[src/rtl/rr_arb_funnel.sv]
// Round-robin arbiter and zero-latency funnel: merges p_nreqs val/rdy requesters onto one
// output channel, locking the grant while the output is back-pressured.
module rr_arb_funnel #(
  parameter int unsigned p_nreqs = 4,
  parameter int unsigned p_nbits = 32,
  localparam int unsigned c_sel_nbits = $clog2(p_nreqs)
) (
  input  logic                       clk,
  input  logic                       reset,
  input  logic [p_nreqs-1:0]         in_val,
  output logic [p_nreqs-1:0]         in_rdy,
  input  logic [p_nreqs*p_nbits-1:0] in_msg,
  output logic                       out_val,
  input  logic                       out_rdy,
  output logic [p_nbits-1:0]         out_msg,
  output logic [c_sel_nbits-1:0]     grant_sel
);

  localparam logic [c_sel_nbits:0] c_nreqs_w = (c_sel_nbits + 1)'(p_nreqs);

  logic [c_sel_nbits-1:0] ptr_q, ptr_d;
  logic [c_sel_nbits-1:0] held_q, held_d;
  logic                   locked_q, locked_d;

  logic [c_sel_nbits-1:0] arb_grant;
  logic [c_sel_nbits-1:0] grant;
  logic [c_sel_nbits:0]   idx_w;
  logic [c_sel_nbits:0]   inc_w;
  logic                   found;
  logic                   xfer;

  // State register
  always_ff @(posedge clk or posedge reset) begin
    if (reset) begin
      ptr_q    <= '0;
      locked_q <= 1'b0;
      held_q   <= '0;
    end else begin
      ptr_q    <= ptr_d;
      locked_q <= locked_d;
      held_q   <= held_d;
    end
  end

  // Rotating priority search starting at ptr, wrapping modulo p_nreqs
  always_comb begin
    arb_grant = '0;
    found     = 1'b0;
    idx_w     = '0;
    for (int k = 0; k < int'(p_nreqs); k++) begin
      idx_w = {1'b0, ptr_q} + (c_sel_nbits + 1)'(k);
      if (idx_w >= c_nreqs_w) idx_w = idx_w - c_nreqs_w;
      if (!found && in_val[idx_w[c_sel_nbits-1:0]]) begin
        found     = 1'b1;
        arb_grant = idx_w[c_sel_nbits-1:0];
      end
    end
  end

  // Next-state
  always_comb begin
    ptr_d    = ptr_q;
    locked_d = locked_q;
    held_d   = held_q;
    inc_w    = {1'b0, grant} + (c_sel_nbits + 1)'(1);
    if (xfer) begin
      ptr_d    = (inc_w == c_nreqs_w) ? '0 : inc_w[c_sel_nbits-1:0];
      locked_d = 1'b0;
    end else if (out_val) begin
      locked_d = 1'b1;
      held_d   = grant;
    end
  end

  // Outputs; reset masks the combinational request path so nothing leaks while it is high
  always_comb begin
    grant   = locked_q ? held_q : arb_grant;
    out_val = locked_q | (|in_val);
    if (reset) begin
      grant   = '0;
      out_val = 1'b0;
    end
    xfer    = out_val & out_rdy;
    out_msg = 'x;
    in_rdy  = '0;
    for (int i = 0; i < int'(p_nreqs); i++) begin
      if (int'(grant) == i) begin
        out_msg   = in_msg[i*p_nbits +: p_nbits];
        in_rdy[i] = xfer;
      end
    end
  end

  assign grant_sel = grant;

endmodule
[config.mk]
export PLATFORM = asap7
export DESIGN_NAME = rr_arb_funnel
export DESIGN_NICKNAME = d
export VERILOG_FILES = /design/src/rtl/rr_arb_funnel.sv
export SDC_FILE = /design/constraint.sdc
export NUM_CORES = 1
export LEC_CHECK = 0
export ABC_AREA = 1
export BUFFER_PORTS_ARGS = -buffer_cell BUFx2_ASAP7_75t_R
export CORE_MARGIN = 0.75
export CORE_UTILIZATION = 44
export CORNER = BC
export CTS_BUF_LIST = BUFx4_ASAP7_75t_R BUFx8_ASAP7_75t_R
export DETAILED_ROUTE_END_ITERATION = 16
export GPL_ROUTABILITY_DRIVEN = 0
export HOLD_SLACK_MARGIN = 12.0
export PLACE_DENSITY = 0.78
export SLEW_MARGIN = 15
export SYNTH_ARGS = -nofsm -noshare
export SYNTH_HDL_FRONTEND = slang
export SYNTH_SLANG_ARGS = --single-unit
[constraint.sdc]
# times in ps, capacitances in fF
create_clock -name clk -period 270 [get_ports clk]
set_input_delay 27 -clock clk [delete_from_list [all_inputs] [get_ports clk]]
set_output_delay 27 -clock clk [all_outputs]
set_load 2 [all_outputs]
==> metrics.csv <==
stage,metric,value,unit
critical_path,R2R setup slack,2,ps
flow_run,# Max-Cap Violations,0,
yosys,Synth Flop Type,DFFASRHQNx1,
sta,final worst slack,-65.4,ps
global_route,vias in the first global route,4131,
yosys,adder and majority gate portion of the synthesized area,0,
run_status,run status,finished with violations,
sta,Final period util,1.24,
routing,routed len/inst,1.69,microns
placed_design,DP Worst Slack,-29.8,ps
clocking,Clock transition at path regs,9,ps
pwr,Sw Share,0.527,
pwr,clock share of power,0.027,
clocking,root buf cell,BUFx4,
critical_path,Worst Setup SP,ptr_q[0],
finish,share of post-route cells with drive strength above 1,0.500,
sta,Final Skew,0.869,ps
floorplanning,die boundary width,11.4,microns
routing,First-pass DRT Iterations,4,
clocking,number of clock sinks,5,
floorplanning,FP Rows,36,
yosys,post-synthesis cell count,383,
sta,"Hold Vio Cnt, Final",0,
critical_path,Crit Path Max Fanout,7,
finish,P&R area growth vs syn,45.3,%
clocking,CTS tree,built,
pwr,P per Cell Area,28400,nW/um^2
yosys,Cell variety after synth,30,
run_status,failing checks,negative setup slack,
floorplanning,Die Footprint,130,sq um
worst_hold_path,class of the worst hold path,primary input to async pin,
pwr,share of power burned in registers,0.029,
sta,final slew viol count,0,
routing,post-route ant nets,0,
floorplanning,I/O pin count,174,
yosys,XOR/XNOR Fraction of Synth Area,0.00813,
clocking,CTS H-tree lvls,1,
yosys,register bit count reported by yosys,5,
clocking,clock buffer depth,2,
pwr,Tot Pwr,0.00178,W
sta,worst slew pin tran,59.3,ps
floorplanning,Die Y-Extent,11.4,microns
finish,n_diodes,0,
sta,final setup violation count,38,
sta,RSZ-0062 raised after global routing,yes,
pwr,Combinational Power Share,0.944,
yosys,largest family of logic cells by synthesized area,compound AO/OA/AOI/OAI gates,
sta,Slew HR,0.815,
placed_design,DP HPWL,974,microns
yosys,Syn Std Cell Area,43.0,sq um
floorplanning,Initial Utilization,0.448,
sta,Achievable Freq,2980,MHz
global_route,first-pass GRT wire length,1810,microns
critical_path,CP Data Arrival Time,308,ps
clocking,latest clock arrival within the worst-skew pair,34,ps
global_route,gr usage total,0.108,
yosys,warnings from Yosys,1,
global_route,largest net degree at the start of global routing,23,
sta,final worst path period need,335,ps
clocking,CTS buffer count,3,
pwr,Leak,39.9,nW
routing,DRT iter0 DRCs,63,
critical_path,kind of start point of the critical path,flop,
critical_path,r2r startpoint,ptr_q[0],
yosys,compound-gate portion of the synthesized area,0.418,
placed_design,port buffer count,173,
routing,WL final,1130,microns
critical_path,Worst EP required,243,ps
pwr,sw power,0.000935,W
yosys,"Seq/Total Area, Yosys",0.0440,
global_route,gr ovfl total,0,
routing,DRC Markers,0,
yosys,"Async S/R FF share, synth",1.00,
routing,vias,4069,
critical_path,critical path endpoint category,output port,
critical_path,critical path class,flop to output port,
finish,Post-layout nets,732,
pwr,Internal,0.000840,W
routing,vias per inst,6.09,
pwr,worst vdd ir,8.90,mV
floorplanning,Core Box Area,96.1,sq um
yosys,synthesized area per cell,0.112,sq um
yosys,simple-gate share of the synthesized area,0.339,
[logic make-up after synthesis]
group           Yosys count
compound gates          155
xor+xnor                  2
buf+inv                 112
flops                     5
other cells               1
simple gates            108
[Yosys cell counts, types with 3 or more instances]
cell type     n  area (sq um)
BUFx4f        3         0.350
OAI21x1      75          8.75
BUFx2         3         0.219
NAND2x1       9         0.787
BUFx3         9         0.787
AO21x1        5         0.437
BUFx12f       7          1.84
INVx1        78          3.41
NAND2x2      37          5.39
AND3x1        4         0.350
BUFx6f        7          1.02
NOR2x1       12          1.05
NOR2x2        7          1.02
DFFASRHQNx1   5          1.90
AOI21x1      73          8.51
NAND3x1      32          5.13
[cells in the final DEF (no fill, tap or decap), types with 11 or more instances in the layout]
cell,netlist,routed
BUFx6f,7,26
INVx1,78,76
OAI21x1,75,75
NAND3x1,32,32
NOR2x1,12,11
AOI21x1,73,73
BUFx3,9,59
NAND2x2,37,38
BUFx2,3,143
[registers in the layout, summed over array words and instances (netlist names)]
name	flops
ptr_q	2
held_q	2
locked_q	1
[cell type report]
class / instances / area [sq um]
repair buffers: 236 / 21.0
clock buffers: 4 / 0.408
fillers: 498 / 33.5
well taps: 72 / 2.10
multi-input cells: 265 / 33.2
tie cells: 5 / 0.219
inverters: 81 / 3.75
flip-flops and latches: 5 / 1.90
[power groups by stage]
| stage | clock network, W | registers [W] | logic (W) |
|---|---|---|---|
| after detailed placement | 0 | 0.0000521 | 0.00151 |
| final | 0.0000477 | 0.0000514 | 0.00168 |
| after floorplan | 0 | 0.0000471 | 0.00117 |
| after global routing | 0.0000493 | 0.0000521 | 0.00174 |
| after CTS | 0.0000479 | 0.0000514 | 0.00165 |
| after global placement | 0 | 0.0000512 | 0.00150 |
[what timing repair did]
item	4_1_cts	5_1_grt
pin swaps	5	4
gates cloned	3	1
resized for setup	50	11
setup endpoints to repair	38	39
hold endpoints to repair	5	0
setup buffers	9	2
hold buffers	1	0
[critical path, cell delays in order, from the launching register on]
cell,delay [ps]
DFFASRHQNx1,46
BUFx3,20
XNOR2x1,21
BUFx6f,17
NOR2x1,9
OAI21x1,11
NOR2x1,11
AOI21x1,11
NAND2x1,9
OAI21x1,18
BUFx6f,17
NOR2x2,16
BUFx6f,24
NAND2x2,13
OAI21x1,9
BUFx3,15
[path summary, 6_finish.rpt]
path                         endpoint  depth (start not counted)
setup reg to reg             ptr_q[1]                         14
hold / removal              held_q[0]                          3
hold reg to reg             held_q[0]                          2
max in group asynchronous    ptr_q[0]                          3
setup / recovery           out_msg[4]                         15
min in group clk             locked_q                          3
[metal layers]
layer  wire length, microns  track usage  up-vias  share of wire
M7                        0            0        -              0
M4                      136       0.0230      102           0.12
M6                        0            0        0              0
M3                      560        0.230      279           0.50
M2                      360        0.235     2039           0.32
M5                       72       0.0342        0          0.064
M1                        -            -     1649              -
[metrics by stage]
step	std cells	instance area [sq um]	util	setup TNS [ps]	hold slack, ps
5_1_grt	668	62.5	0.651	-2611	21.5
3_5_place_dp	649	58.9	0.613	-881	42.8
2_1_floorplan	387	43.2	-	-129	24.3
3_3_place_gp	649	58.9	0.613	-662	41.7
6_report	668	62.5	0.651	-2189	20.4
4_1_cts	665	61.9	0.645	-2091	20.3
Power figures use the tool's default switching activity.
